[src/rtl/hash_stream_pkg.sv]
// Shared definitions for the hash stream transmitter: default buffer depth
// and the streaming FSM state encoding.
package hash_stream_pkg;

    localparam int DEPTH_DEFAULT = 64;

    typedef enum logic [2:0] {
        IDLE,
        START,
        WAIT_RTR,
        SEND,
        GAP,
        EOF_WAIT,
        DONE
    } state_t;

endpackage

[src/rtl/hash_byte_buf.sv]
// Byte buffer: DEPTH x 8 storage appended at the count, read by index with a
// registered read port, cleared in one cycle without touching the memory.
module hash_byte_buf
    import hash_stream_pkg::*;
#(
    parameter int DEPTH = DEPTH_DEFAULT,
    localparam int AW = $clog2(DEPTH),
    localparam int CW = AW + 1
) (
    input  logic          clk,
    input  logic          rst_n,
    input  logic          wr_en,
    input  logic [7:0]    wr_data,
    input  logic          clear,
    input  logic [AW-1:0] rd_idx,
    output logic [7:0]    rd_data,
    output logic [CW-1:0] count,
    output logic          full
);

    logic [7:0]    mem [DEPTH];
    logic [7:0]    rd_data_reg;
    logic [CW-1:0] count_reg;
    logic          full_reg;
    logic          accept;

    assign accept = wr_en && !full_reg;

    // Memory has no reset so it maps onto block RAM.
    always_ff @(posedge clk) begin
        if (accept) begin
            mem[count_reg[AW-1:0]] <= wr_data;
        end
        rd_data_reg <= mem[rd_idx];
    end

    always_ff @(posedge clk or negedge rst_n) begin
        if (!rst_n) begin
            count_reg <= '0;
            full_reg  <= 1'b0;
        end else if (clear) begin
            count_reg <= '0;
            full_reg  <= 1'b0;
        end else if (accept) begin
            count_reg <= count_reg + 1'b1;
            full_reg  <= (count_reg == CW'(DEPTH - 1));
        end
    end

    assign rd_data = rd_data_reg;
    assign count   = count_reg;
    assign full    = full_reg;

endmodule

[src/rtl/hash_stream_tx.sv]
// Producer side of the start/Byte/F_dr/F_rtr/End_of_File/H_ready/R_h hasher
// handshake: buffers host bytes, streams them on request, captures the digest.
module hash_stream_tx
    import hash_stream_pkg::*;
#(
    parameter int DEPTH = DEPTH_DEFAULT
) (
    input  logic                     clk,
    input  logic                     rst_n,
    input  logic                     wr_en,
    input  logic [7:0]               wr_data,
    output logic [$clog2(DEPTH):0]   buf_count,
    output logic                     buf_full,
    input  logic                     go,
    output logic                     busy,
    output logic                     done,
    output logic [31:0]              digest,
    output logic                     start,
    output logic [7:0]               Byte,
    output logic                     F_dr,
    output logic                     End_of_File,
    input  logic                     F_rtr,
    input  logic                     H_ready,
    input  logic [31:0]              R_h
);

    localparam int AW = $clog2(DEPTH);
    localparam int CW = AW + 1;

    state_t        state_reg;
    logic [CW-1:0] length_reg;
    logic [CW-1:0] index_reg;
    logic          start_reg;
    logic          f_dr_reg;
    logic          eof_reg;
    logic          done_reg;
    logic          busy_reg;
    logic [7:0]    byte_reg;
    logic [31:0]   digest_reg;

    logic          buf_wr;
    logic          buf_clear;
    logic [7:0]    buf_rd_data;

    // Host writes only land while idle, and a write coinciding with go is dropped.
    assign buf_wr    = wr_en && !go && (state_reg == IDLE);
    assign buf_clear = (state_reg == EOF_WAIT) && H_ready;

    hash_byte_buf #(
        .DEPTH(DEPTH)
    ) u_buf (
        .clk     (clk),
        .rst_n   (rst_n),
        .wr_en   (buf_wr),
        .wr_data (wr_data),
        .clear   (buf_clear),
        .rd_idx  (index_reg[AW-1:0]),
        .rd_data (buf_rd_data),
        .count   (buf_count),
        .full    (buf_full)
    );

    // The read port is registered; index is stable for a full cycle before
    // every WAIT_RTR, so buf_rd_data already holds buffer[index] there.
    always_ff @(posedge clk or negedge rst_n) begin
        if (!rst_n) begin
            state_reg  <= IDLE;
            length_reg <= '0;
            index_reg  <= '0;
            start_reg  <= 1'b0;
            f_dr_reg   <= 1'b0;
            eof_reg    <= 1'b0;
            done_reg   <= 1'b0;
            busy_reg   <= 1'b0;
            byte_reg   <= 8'h00;
            digest_reg <= 32'h0000_0000;
        end else begin
            start_reg <= 1'b0;
            f_dr_reg  <= 1'b0;
            done_reg  <= 1'b0;
            case (state_reg)
                IDLE: begin
                    if (go) begin
                        length_reg <= buf_count;
                        index_reg  <= '0;
                        start_reg  <= 1'b1;
                        busy_reg   <= 1'b1;
                        state_reg  <= START;
                    end
                end
                START: begin
                    if (length_reg != '0) begin
                        state_reg <= WAIT_RTR;
                    end else begin
                        eof_reg   <= 1'b1;
                        state_reg <= EOF_WAIT;
                    end
                end
                WAIT_RTR: begin
                    if (F_rtr) begin
                        f_dr_reg  <= 1'b1;
                        byte_reg  <= buf_rd_data;
                        state_reg <= SEND;
                    end
                end
                SEND: begin
                    index_reg <= index_reg + 1'b1;
                    state_reg <= GAP;
                end
                GAP: begin
                    if (index_reg < length_reg) begin
                        state_reg <= WAIT_RTR;
                    end else begin
                        eof_reg   <= 1'b1;
                        state_reg <= EOF_WAIT;
                    end
                end
                EOF_WAIT: begin
                    if (H_ready) begin
                        digest_reg <= R_h;
                        eof_reg    <= 1'b0;
                        done_reg   <= 1'b1;
                        state_reg  <= DONE;
                    end
                end
                DONE: begin
                    busy_reg  <= 1'b0;
                    state_reg <= IDLE;
                end
                default: begin
                    busy_reg  <= 1'b0;
                    state_reg <= IDLE;
                end
            endcase
        end
    end

    assign busy        = busy_reg;
    assign done        = done_reg;
    assign digest      = digest_reg;
    assign start       = start_reg;
    assign Byte        = byte_reg;
    assign F_dr        = f_dr_reg;
    assign End_of_File = eof_reg;

endmodule

[config.mk]
export PLATFORM = ihp-sg13g2
export DESIGN_NAME = hash_stream_tx
export DESIGN_NICKNAME = d
export VERILOG_FILES = /design/src/rtl/hash_stream_pkg.sv /design/src/rtl/hash_byte_buf.sv /design/src/rtl/hash_stream_tx.sv
export SDC_FILE = /design/constraint.sdc
export NUM_CORES = 1
export LEC_CHECK = 0
export ABC_AREA = 1
export BUFFER_PORTS_ARGS = -buffer_cell sg13g2_buf_2
export CORE_MARGIN = 25
export CORE_UTILIZATION = 25
export CTS_CLUSTER_DIAMETER = 40
export DETAILED_ROUTE_END_ITERATION = 8
export SLEW_MARGIN = 5
export SYNTH_ARGS = -nofsm -noshare
export SYNTH_HDL_FRONTEND = slang
export SYNTH_SLANG_ARGS = --single-unit
export TNS_END_PERCENT = 100
[constraint.sdc]
create_clock -name clk -period 2.6 [get_ports clk]
set_input_delay 0.26 -clock clk [delete_from_list [all_inputs] [get_ports clk]]
set_output_delay 0.26 -clock clk [all_outputs]
set_load 0.01 [all_outputs]
[ihp-sg13g2_excerpts/config.mk]
# Some lines of ihp-sg13g2/config.mk
# A value set with ?= is a default, which the design's own settings replace.
export DONT_USE_CELLS += \
sg13g2_lgcp_1 \
sg13g2_sighold \
sg13g2_slgcp_1 \
sg13g2_dfrbp_2
export IO_PLACER_V ?= Metal2
export IO_PLACER_H ?= Metal3
export CORE_MARGIN ?= 17.5
export PLACE_DENSITY ?= 0.65
export MIN_ROUTING_LAYER    ?= Metal2
export MAX_ROUTING_LAYER    ?= Metal5
[ihp-sg13g2_excerpts/tech.lef]
# Some lines of ihp-sg13g2/lef/sg13g2_tech.lef
LAYER Metal1
  TYPE ROUTING ;
  DIRECTION HORIZONTAL ;
  PITCH 0.42 ;
  WIDTH 0.16 ;
END Metal1
LAYER Metal2
  TYPE ROUTING ;
  DIRECTION VERTICAL ;
  PITCH 0.48 ;
  WIDTH 0.20 ;
END Metal2
LAYER Metal3
  TYPE ROUTING ;
  DIRECTION HORIZONTAL ;
  PITCH 0.42 ;
  WIDTH 0.20 ;
END Metal3
LAYER Metal4
  TYPE ROUTING ;
  DIRECTION VERTICAL ;
  PITCH 0.48 ;
  WIDTH 0.20 ;
END Metal4
LAYER Metal5
  TYPE ROUTING ;
  DIRECTION HORIZONTAL ;
  PITCH 0.42 ;
  WIDTH 0.20 ;
END Metal5
# Some lines of ihp-sg13g2/lef/sg13g2_stdcell.lef
SITE CoreSite
  CLASS CORE ;
  SIZE 0.48 BY 3.78 ;
END CoreSite
[ihp-sg13g2_excerpts/setRC.tcl]
# Some lines of ihp-sg13g2/setRC.tcl
# kohm/um and pF/um, for estimates until the routed wires are extracted.
set_layer_rc -layer Metal2 -resistance 2.53519E-03 -capacitance 1.69121E-04
set_layer_rc -layer Metal3 -resistance 1.54329E-03 -capacitance 1.82832E-04
set_layer_rc -layer Metal4 -resistance 6.31424E-04 -capacitance 1.66454E-04
set_layer_rc -layer Metal5 -resistance 6.84051E-04 -capacitance 8.57431E-05
set_wire_rc -signal -resistance 2.07259E-03 -capacitance 1.73072E-04
set_wire_rc -clock -resistance 2.48603E-03 -capacitance 1.44812E-04
[ihp-sg13g2_excerpts/cells.lib]
/* Excerpt of the cell library that the flow read, with its values unchanged. It holds, for a
   selection of cell families, the type with the most total area after synthesis of the first run.
   Some cells of the worst setup path after synthesis of the first run are included. Delay tables
   are given for some arcs of that path, cut to the rows and columns near its slews and loads. Of an
   arc's conditions, only those that set its delay on the path are kept. Other cells, attributes and
   tables are omitted. */
/* ihp-sg13g2/lib/sg13g2_stdcell_typ_1p20V_25C.lib */
library (sg13g2_stdcell_typ_1p20V_25C) {
  delay_model : table_lookup;
  capacitive_load_unit (1,pf);
  leakage_power_unit : "1pW";
  time_unit : "1ns";
  voltage_unit : "1V";
  nom_temperature : 25;
  nom_voltage : 1.2;
  operating_conditions (sg13g2_stdcell_typ_1p20V_25C) {
    process : 1;
    temperature : 25;
    voltage : 1.2;
  }
  lu_table_template (TIMING_DELAY_7x7ds1) {
    variable_1 : input_net_transition;
    variable_2 : total_output_net_capacitance;
  }
  cell (sg13g2_and2_1) {
    area : 9.072;
    pin (X) {
      direction : "output";
      function : "(A*B)";
      timing () {
        related_pin : "A";
        timing_sense : positive_unate;
        timing_type : combinational;
        cell_rise (TIMING_DELAY_7x7ds1) {
          index_1 ("0.0186, 0.0966");
          index_2 ("0.001, 0.0234");
          values ( \
            "0.0662975, 0.135082", \
            "0.0984872, 0.168245" \
          );
        }
      }
    }
    pin (A) {
      direction : "input";
      capacitance : 0.00254256;
      rise_capacitance : 0.00254437;
      fall_capacitance : 0.00254074;
    }
    pin (B) {
      direction : "input";
      capacitance : 0.00253612;
      rise_capacitance : 0.0025895;
      fall_capacitance : 0.00248274;
    }
  }
  cell (sg13g2_buf_8) {
    area : 23.5872;
    cell_leakage_power : 692.69;
    pin (X) {
      direction : "output";
      function : "A";
      timing () {
        related_pin : "A";
        timing_sense : positive_unate;
        timing_type : combinational;
        cell_fall (TIMING_DELAY_7x7ds1) {
          index_1 ("0.0186, 0.0966");
          index_2 ("0.001, 0.1872, 0.312");
          values ( \
            "0.0630408, 0.128584, 0.164302", \
            "0.100198, 0.166951, 0.202729" \
          );
        }
      }
    }
    pin (A) {
      direction : "input";
      capacitance : 0.00856578;
      rise_capacitance : 0.00870885;
      fall_capacitance : 0.00842272;
    }
  }
  cell (sg13g2_dfrbpq_1) {
    area : 48.9888;
    cell_leakage_power : 510.516;
    pin (Q) {
      direction : "output";
      function : "IQ";
      timing () {
        related_pin : "CLK";
        timing_sense : non_unate;
        timing_type : rising_edge;
        cell_fall (TIMING_DELAY_7x7ds1) {
          index_1 ("0.0186, 0.0966");
          index_2 ("0.001, 0.0234");
          values ( \
            "0.154285, 0.209118", \
            "0.191894, 0.246853" \
          );
        }
      }
    }
    pin (CLK) {
      direction : "input";
      capacitance : 0.00276968;
      rise_capacitance : 0.00296935;
      fall_capacitance : 0.00253673;
    }
    pin (D) {
      direction : "input";
      capacitance : 0.00141962;
      rise_capacitance : 0.00140953;
      fall_capacitance : 0.00142972;
    }
    pin (RESET_B) {
      direction : "input";
      capacitance : 0.00508666;
      rise_capacitance : 0.00509659;
      fall_capacitance : 0.00507838;
    }
    ff (IQ,IQN) {
      clear : "RESET_B'";
      clocked_on : "CLK";
      next_state : "D";
    }
  }
  cell (sg13g2_inv_4) {
    area : 10.8864;
    pin (Y) {
      direction : "output";
      function : "!(A)";
      timing () {
        related_pin : "A";
        timing_sense : negative_unate;
        timing_type : combinational;
        cell_fall (TIMING_DELAY_7x7ds1) {
          index_1 ("0.0966, 0.174");
          index_2 ("0.001, 0.0936, 0.156");
          values ( \
            "0.0319803, 0.117677, 0.155566", \
            "0.0399339, 0.151627, 0.196367" \
          );
        }
      }
    }
    pin (A) {
      direction : "input";
      capacitance : 0.0112211;
      rise_capacitance : 0.0114223;
      fall_capacitance : 0.0110198;
    }
  }
  cell (sg13g2_nand2_1) {
    area : 7.2576;
    cell_leakage_power : 81.2456;
    pin (Y) {
      direction : "output";
      function : "!(A*B)";
      timing () {
        related_pin : "A";
        timing_sense : negative_unate;
        timing_type : combinational;
        cell_rise (TIMING_DELAY_7x7ds1) {
          index_1 ("0.0186, 0.0966");
          index_2 ("0.001, 0.0234, 0.039");
          values ( \
            "0.022718, 0.0868603, 0.130096", \
            "0.0437056, 0.129513, 0.174291" \
          );
        }
      }
    }
    pin (A) {
      direction : "input";
      capacitance : 0.00288593;
      rise_capacitance : 0.00292764;
      fall_capacitance : 0.00284422;
    }
    pin (B) {
      direction : "input";
      capacitance : 0.00297812;
      rise_capacitance : 0.00309603;
      fall_capacitance : 0.0028602;
    }
  }
  cell (sg13g2_nor2_2) {
    area : 10.8864;
    pin (Y) {
      direction : "output";
      function : "!(A+B)";
      timing () {
        related_pin : "B";
        timing_sense : negative_unate;
        timing_type : combinational;
        cell_rise (TIMING_DELAY_7x7ds1) {
          index_1 ("0.0186, 0.0966");
          index_2 ("0.001, 0.0234");
          values ( \
            "0.0310609, 0.0993172", \
            "0.0515849, 0.133242" \
          );
        }
      }
    }
    pin (A) {
      direction : "input";
      capacitance : 0.00580332;
      rise_capacitance : 0.0057576;
      fall_capacitance : 0.00584904;
    }
    pin (B) {
      direction : "input";
      capacitance : 0.00560432;
      rise_capacitance : 0.00575112;
      fall_capacitance : 0.00545751;
    }
  }
  cell (sg13g2_o21ai_1) {
    area : 9.072;
    cell_leakage_power : 126.64;
    pin (Y) {
      direction : "output";
      function : "!((A1+A2)*B1)";
      timing () {
        related_pin : "B1";
        timing_sense : negative_unate;
        timing_type : combinational;
        when : "(!A1 * A2)";
        cell_fall (TIMING_DELAY_7x7ds1) {
          index_1 ("0.0186, 0.0966");
          index_2 ("0.001, 0.0234, 0.039");
          values ( \
            "0.0305325, 0.125421, 0.189685", \
            "0.0513187, 0.164905, 0.230136" \
          );
        }
      }
    }
    pin (A1) {
      direction : "input";
      capacitance : 0.00337155;
      rise_capacitance : 0.00346418;
      fall_capacitance : 0.00327892;
    }
    pin (A2) {
      direction : "input";
      capacitance : 0.0033406;
      rise_capacitance : 0.00352754;
      fall_capacitance : 0.00315366;
    }
    pin (B1) {
      direction : "input";
      capacitance : 0.00320963;
      rise_capacitance : 0.00329962;
      fall_capacitance : 0.00311964;
    }
  }
}
* The excerpt's cells in the synthesized netlist of the first run
Instances and area:
- dfrbpq_1 | count 590, area 28903.4 um^2
- nand2_1 | count 642, area 4659.4 um^2
- o21ai_1 | count 509, area 4617.6 um^2
- buf_8 | count 98, area 2311.5 um^2
- and2_1 | count 7, area 63.5 um^2
- nor2_2 | count 4, area 43.5 um^2
- inv_4 | count 2, area 21.8 um^2
- other types (21) | count 1200, area 11603.2 um^2
- total | count 3052, area 52224.0 um^2

* Worst setup path after synthesis of the first run, arc by arc
No wires, ideal clock.
Start of the path: kind register to register, clock arrival at the launching flip-flop 0.0000 ns
Arc by arc:
- dfrbpq_1 | pins CLK -> Q, edges rise -> fall, input slew 0.0000 ns, load capacitance 0.0084 pF, arc delay 0.1635 ns, output arrival 0.1635 ns
- buf_8 | pins A -> X, edges fall -> fall, input slew 0.0358 ns, load capacitance 0.0204 pF, arc delay 0.0781 ns, output arrival 0.2415 ns
- nor2_2 | pins A -> Y, edges fall -> rise, input slew 0.0238 ns, load capacitance 0.0204 pF, arc delay 0.0991 ns, output arrival 0.3407 ns
- inv_4 | pins A -> Y, edges rise -> fall, input slew 0.1014 ns, load capacitance 0.0082 pF, arc delay 0.0393 ns, output arrival 0.3800 ns
- nor3_2 | pins C -> Y, edges fall -> rise, input slew 0.0262 ns, load capacitance 0.0059 pF, arc delay 0.0706 ns, output arrival 0.4506 ns
- nand3_1 | pins A -> Y, edges rise -> fall, input slew 0.0744 ns, load capacitance 0.0036 pF, arc delay 0.0786 ns, output arrival 0.5292 ns
- buf_4 | pins A -> X, edges fall -> fall, input slew 0.0634 ns, load capacitance 0.0384 pF, arc delay 0.1101 ns, output arrival 0.6393 ns
- nor2_2 | pins B -> Y, edges fall -> rise, input slew 0.0447 ns, load capacitance 0.0076 pF, arc delay 0.0595 ns, output arrival 0.6988 ns
- and2_1 | pins A -> X, edges rise -> rise, input slew 0.0537 ns, load capacitance 0.0087 pF, arc delay 0.1046 ns, output arrival 0.8034 ns
- buf_8 | pins A -> X, edges rise -> rise, input slew 0.0497 ns, load capacitance 0.0455 pF, arc delay 0.0885 ns, output arrival 0.8918 ns
- nand2_2 | pins A -> Y, edges rise -> fall, input slew 0.0371 ns, load capacitance 0.0084 pF, arc delay 0.0498 ns, output arrival 0.9417 ns
- buf_8 | pins A -> X, edges fall -> fall, input slew 0.0508 ns, load capacitance 0.0338 pF, arc delay 0.0900 ns, output arrival 1.0317 ns
- buf_16 | pins A -> X, edges fall -> fall, input slew 0.0292 ns, load capacitance 0.0309 pF, arc delay 0.0735 ns, output arrival 1.1051 ns
- nand2_1 | pins A -> Y, edges fall -> rise, input slew 0.0221 ns, load capacitance 0.0033 pF, arc delay 0.0304 ns, output arrival 1.1355 ns
- o21ai_1 | pins B1 -> Y, edges rise -> fall, input slew 0.0287 ns, load capacitance 0.0014 pF, arc delay 0.0351 ns, output arrival 1.1706 ns
End of the path: arrival time 1.1706 ns, data required time 2.4736 ns, slack 1.3030 ns

==> metrics.yaml, run 1 <==
worst_setup_path:
  critPathKind: "reg2reg"
  slowest_delay_ns: 0.24
  cp_top_family: "buffers and inverters"
  path_depth: 12
  worstPathRequired_ns: 2.82
  reg2reg_depth: 12
  path_buf_inv: 5
  path_max_fanout: 8
  cp-end-kind: "flop"
  crit_chain: "buf_1 > inv_1 > buf_4 > buf_1 > buf_1 > nand2b_1 > nand3_1 > nand3_1 > nand3_1 > nand3_1 > nand3_1 > nand2_1"
  cpMostUsedCell: "nand3_1"
  cpMaxStageDelayCell: "inv_1"
  cp-start-kind: "flop"
  cp.arrival_ns: 2.39
cts:
  clk_latency_ns: 0.35
  cts_buffers: 124
  postCtsSetupBuffers: 0
  cts_hold_buf: 0
  cts_root_buf: "buf_16"
  cts_tree: "built"
  cts_max_level: 4
  cts_resized: 0
  clock_sinks: 590
  path_clk_slew_ns: 0.02
  clk_path_buf_depth: 3
final_layout:
  largest_reg_flops: 512
  seqCellArea_um2: 28900
  antenna_cells: 0
  area_growth_syn_to_layout_pct: 19.1
  multi_input_area_um2: 18500
  drive_gt1_share_pct: 9.38
  fillers: 13700
  final_nets: 3899
synth:
  yosysSeqAreaShare_pct: 55.3
  netlist_instances: 3052
  ys_ff_latch: 590
  synth-warning-count: 1
  syn_area_um2: 52200
  avgSynthCellArea_um2: 17.1
  synth_top_cell_by_area: "dfrbpq_1"
  synth_cell_types: 28
  netlist.area_leader.share_pct: 55.3
  synthTopCellsByArea: "dfrbpq_1 55%, nand2_1 8.9%, o21ai_1 8.8%"
power:
  p_int_uw: 23300
  p_comb_share_pct: 17.3
  cellPowerDensity_nw_per_um2: 491
  peakVddDrop_mv: 12.7
  p_clk_share_pct: 38.5
  p_switching_uw: 7230
  power_uw: 30500
  power_leakage_uw: 9.39
  p_seq_share_pct: 44.3
  power.share.switching_pct: 23.7
timing:
  setup_viol: 0
  tightest_slew_ns: 0.613
  slew_headroom_pct: 75.6
  period_share_pct: 83.5
  rsz0062_at_grt: "false"
  drv_fanout: 1
  fin_tns_setup_ns: 0
  finClkSkew_ns: 0.0144
  hold_violations: 0
  final_max_slew_viol_count: 0
  clock.fmax_mhz: 461
  fin_crit_ns: 2.17
die:
  die_y_um: 507
  io_pins: 99
  tap-cell-count: 0
  fp.dieW_um: 507
  core_um2: 207000
  placementRows: 120
  die_area_um2: 257000
  initial_core_util_pct: 25.2
place:
  hpwl_um: 85800
  gp_congestion: 0.526
  numPortBuffers: 98
global_routing:
  grt_busiest_layer: "Metal2"
  grt_pass1_wl_um: 169000
  use_metal4_pct: 0.170
  overflow: 0
  antenna_found_initial: 1
  grt_usage_pct: 5.57
  grt_pass1_vias: 23300
  gr-usage-metal2_pct: 12.6
  grt_max_degree: 17
  use_metal3_pct: 9.74
worst_hold_path:
  hold_depth: 2
  hp-class: "in2reg"
routing:
  dr_total_vias: 23200
  first_pass_iters: 5
  drcViolationCount: 0
  drtIter0Drc: 1247
  viasPerCell: 5.90
  ant_nets: 0
  routedWlPerCell_um: 28.7
  routed_wl_um: 113000
outcome:
  status: "finished with violations"
  violations: "max-fanout violations"
run:
  drv_cap: 0
## synth_stat cells
| cell type | number |
|---|---|
| nand2b_1 | 245 |
| nor2_1 | 42 |
| a21o_1 | 1 |
| nand3_1 | 361 |
| nand2_2 | 47 |
| nor3_1 | 11 |
| buf_2 | 45 |
| buf_16 | 6 |
| inv_2 | 3 |
| nand3b_1 | 2 |
| buf_8 | 98 |
| buf_4 | 45 |
| mux2_1 | 56 |
| tiehi | 1 |
| and2_1 | 7 |
| nor2_2 | 4 |
| nor3_2 | 4 |
| nand2_1 | 642 |
| nand4_1 | 1 |
| nor4_1 | 2 |
| inv_4 | 2 |
| a221oi_1 | 1 |
| dfrbpq_1 | 590 |
| o21ai_1 | 509 |
| inv_1 | 45 |
| buf_1 | 122 |
| a22oi_1 | 44 |
| a21oi_1 | 116 |
## final timing paths
kind / start / to / slack, ns
hold / removal: H_ready / u_buf.count[1] / 0.10
hold reg to reg: u_buf.mem[25][5] / u_buf.mem[25][5] / 0.28
min in group asynchronous: rst_n / digest[11] / 0.12
max in group asynchronous: rst_n / index_reg[2] / 1.76
setup / recovery: index_reg[0] / u_buf.rd_data[3] / 0.43
setup reg to reg: index_reg[0] / u_buf.rd_data[3] / 0.43
## area by class of cell
cell class / count / share of cell area (%)
multi-input cells: 2095 / 29.7
inverters: 50 / 0.464
tie cells: 520 / 6.07
clock inverters: 49 / 0.580
flip-flops and latches: 590 / 46.5
clock buffers: 158 / 10.8
repair buffers: 472 / 5.90
## power groups by stage
stage               Combinational (uW)  Sequential, uW  Clock (uW)
floorplan                         3340           13500           0
global placement                  5190           13600           0
detailed placement                5170           13600           0
CTS                               5220           13500       11800
global route                      5830           13600       12200
finish                            5270           13500       11700
## per-stage QoR
stage | util (%) | cell area (um2) | setup slack [ns] | hold WS, ns | std cells
6_report | 30.0 | 62200 | 0.429 | 0.101 | 3934
5_1_grt | 30.0 | 62200 | 0.274 | 0.0292 | 3934
4_1_cts | 30.0 | 62200 | 0.497 | 0.0191 | 3934
3_5_place_dp | 26.6 | 55100 | 0.494 | 0.279 | 3727
3_3_place_gp | 26.6 | 55100 | 0.522 | 0.275 | 3727
2_1_floorplan | - | 56000 | 1.30 | 0.264 | 3571
## placed cells by master (no fill, tap or decap)
cell type,n
buf_1,351
nand4_1,1
nand3_1,361
nand2_2,47
inv_4,13
tiehi,520
nand2_1,642
a21o_1,1
inv_1,64
inv_2,22
dfrbpq_1,590
nor2_2,4
o21ai_1,509
buf_8,21
buf_4,5
mux2_1,56
nor2_1,42
a22oi_1,44
a21oi_1,116
nand3b_1,2
buf_2,116
and2_1,7
buf_16,137
nor3_2,4
nor3_1,11
a221oi_1,1
nand2b_1,245
nor4_1,2
## metal layers
metal   up-vias  wire [um]
Metal1    11800          -
Metal2    10800      54800
Metal3      570      53400
Metal4       12       4750
Metal5        -         98
## cells by family (layout without fill, tap and decap cells)
| family | after synthesis | after routing | synth area share [%] |
|---|---|---|---|
| buffers and inverters | 366 | 729 | 9.23 |
| AOI/OAI and AO/OA | 671 | 671 | 11.8 |
| other | 1 | 520 | 0.0139 |
| DFF | 590 | 590 | 55.3 |
| and+or+nand+nor | 1368 | 1368 | 21.6 |
| muxes | 56 | 56 | 1.95 |
No activity file was read; power rests on OpenSTA's default activity.
==> run 2, diff against run 1 <==
==> constraint.sdc (replaced) <==
create_clock -name clk -period 2.2 [get_ports clk]
set_input_delay 0.22 -clock clk [delete_from_list [all_inputs] [get_ports clk]]
set_output_delay 0.22 -clock clk [all_outputs]
set_load 0.01 [all_outputs]
==> metrics.yaml, run 2 (synthesis results as in run 1) <==
global_routing:
  overflow: 0
  grt_pass1_wl_um: 166000
  antenna_found_initial: 0
  grt_usage_pct: 5.47
  grt_max_degree: 17
  grt_pass1_vias: 23200
routing:
  viasPerCell: 5.80
  routed_wl_um: 111000
  drtIter0Drc: 1177
  first_pass_iters: 5
  drcViolationCount: 0
  dr_total_vias: 23000
  routedWlPerCell_um: 28.0
  ant_nets: 0
final_layout:
  antenna_cells: 0
  drive_gt1_share_pct: 10.3
  multi_input_area_um2: 18500
  layout_common_cells: "642 x nand2_1, 590 x dfrbpq_1, 520 x tiehi, 509 x o21ai_1, 361 x nand3_1"
  area_growth_syn_to_layout_pct: 20.1
  largest_reg_flops: 512
  seqCellArea_um2: 28900
  fillers: 13600
  utilization_pct: 30.3
  final_common_cell: "nand2_1"
  final_nets: 3933
cts:
  clk_path_buf_depth: 3
  postCtsSetupBuffers: 0
  clock_sinks: 590
  path_clk_slew_ns: 0.02
  clk_latency_ns: 0.36
  cts_root_buf: "buf_16"
  cts_buffers: 128
  cts_max_level: 4
  cts_tree: "built"
place:
  numPortBuffers: 98
  pre_cts_ws_ns: 0.145
  gp_congestion: 0.519
  hpwl_um: 83400
worst_setup_path:
  cp.arrival_ns: 2.22
  crit_chain: "nor2_2 > inv_4 > nor3_2 > nand3_1 > nor3_2 > nand2_1 > buf_1 > o21ai_1"
  cpMaxStageDelayCell: "nor3_2"
  cp_top_family: "simple AND/OR/NAND/NOR gates"
  cp-end-kind: "flop"
  path_buf_inv: 2
  critPathKind: "reg2reg"
  cp-start-kind: "flop"
  worstPathRequired_ns: 2.42
  slowest_delay_ns: 0.44
  cpMostUsedCell: "nor3_2"
  path_max_fanout: 8
  ff2ff_setup_slack_ns: 0.20
timing:
  setup_viol: 0
  fin_tns_setup_ns: 0
  hold_violations: 0
  slew_headroom_pct: 76.0
  rsz0062_at_grt: "false"
  tightest_slew_ns: 0.602
  period_share_pct: 90.9
  clock.fmax_mhz: 500
  fin_crit_ns: 2.00
  holdWs_ns: 0.0535
  final_max_slew_viol_count: 0
  drv_fanout: 1
  setup_ws_ns: 0.200
  finClkSkew_ns: 0.0155
die:
  die_y_um: 507
  die_area_um2: 257000
  io_pins: 99
  tap-cell-count: 0
  core_um2: 207000
  fp.dieW_um: 507
  initial_core_util_pct: 25.2
  placementRows: 120
outcome:
  violations: "max-fanout violations"
  status: "finished with violations"
power:
  cellPowerDensity_nw_per_um2: 583
  peakVddDrop_mv: 19.0
  power_leakage_uw: 9.38
worst_hold_path:
  hp-class: "in2reg"
run:
  drv_cap: 0
[run 2: cell types whose count changed in the layout (fill, tap and decap cells not counted)]
cell,change
dlygate4sd3_1,+3
buf_8,+9
buf_4,-1
buf_2,+23
buf_1,-2
inv_4,+4
inv_1,-2
inv_2,+5
[run 2: cell type report]
type	instances	share of cell area (%)
Clock buffer	160	10.8
Clock inverter	56	0.683
Inverter	50	0.463
Multi-Input combinational cell	2095	29.5
Sequential cell	590	46.1
Tie cell	520	6.02
Timing Repair Buffer	502	6.48
[run 2: through the flow]
stage          total power, uW  std cells  cell area (um2)
6_report                 36600       3973            62700
5_1_grt                  37800       3973            62700
4_1_cts                  36600       3971            62700
3_5_place_dp             22500       3754            55500
3_3_place_gp             22500       3754            55500
2_1_floorplan            19900       3571            56000
[run 2: worst register-to-register path: cells and delay by family, from the launching register on]
family | cells | stage delay, ns
AOI/OAI and AO/OA | 1 | 0.11
and+or+nand+nor | 5 | 1.31
DFF | 1 | 0.24
buffers and inverters | 2 | 0.24
[run 2: routing by layer]
layer   track usage (%)  routed length (um)  part of all wire [%]  vias up
Metal5           0.0131                 210                  0.19        -
Metal4            0.268                4090                   3.7       15
Metal2             12.5               55800                    50    10600
Metal1                -                   -                     -    11900
Metal3             9.38               51200                    46      493
[run 2: final timing paths]
path / cells past startpoint / endpoint / start
setup / recovery: 8 / u_buf.mem[51][7] / state_reg[2]
hold / removal: 2 / u_buf.count[1] / H_ready
setup reg to reg: 8 / u_buf.mem[51][7] / state_reg[2]
hold reg to reg: 2 / u_buf.mem[24][6] / u_buf.mem[24][6]
max in group asynchronous: 3 / digest[10] / rst_n
min in group asynchronous: 1 / Byte[3] / rst_n
[run 2: repair_timing]
item / 4_1_cts / 5_1_grt
hold buffers: 1 / 2
gates resized for setup: 0 / 2
hold endpoints to repair: 1 / 2
endpoints found under the setup margin: 0 / 1
[run 2: report_power, final]
group,internal (uW),switching (uW),total (uW)
registers,15600,335,15900
logic,2240,4330,6570
clock network,9910,4150,14100
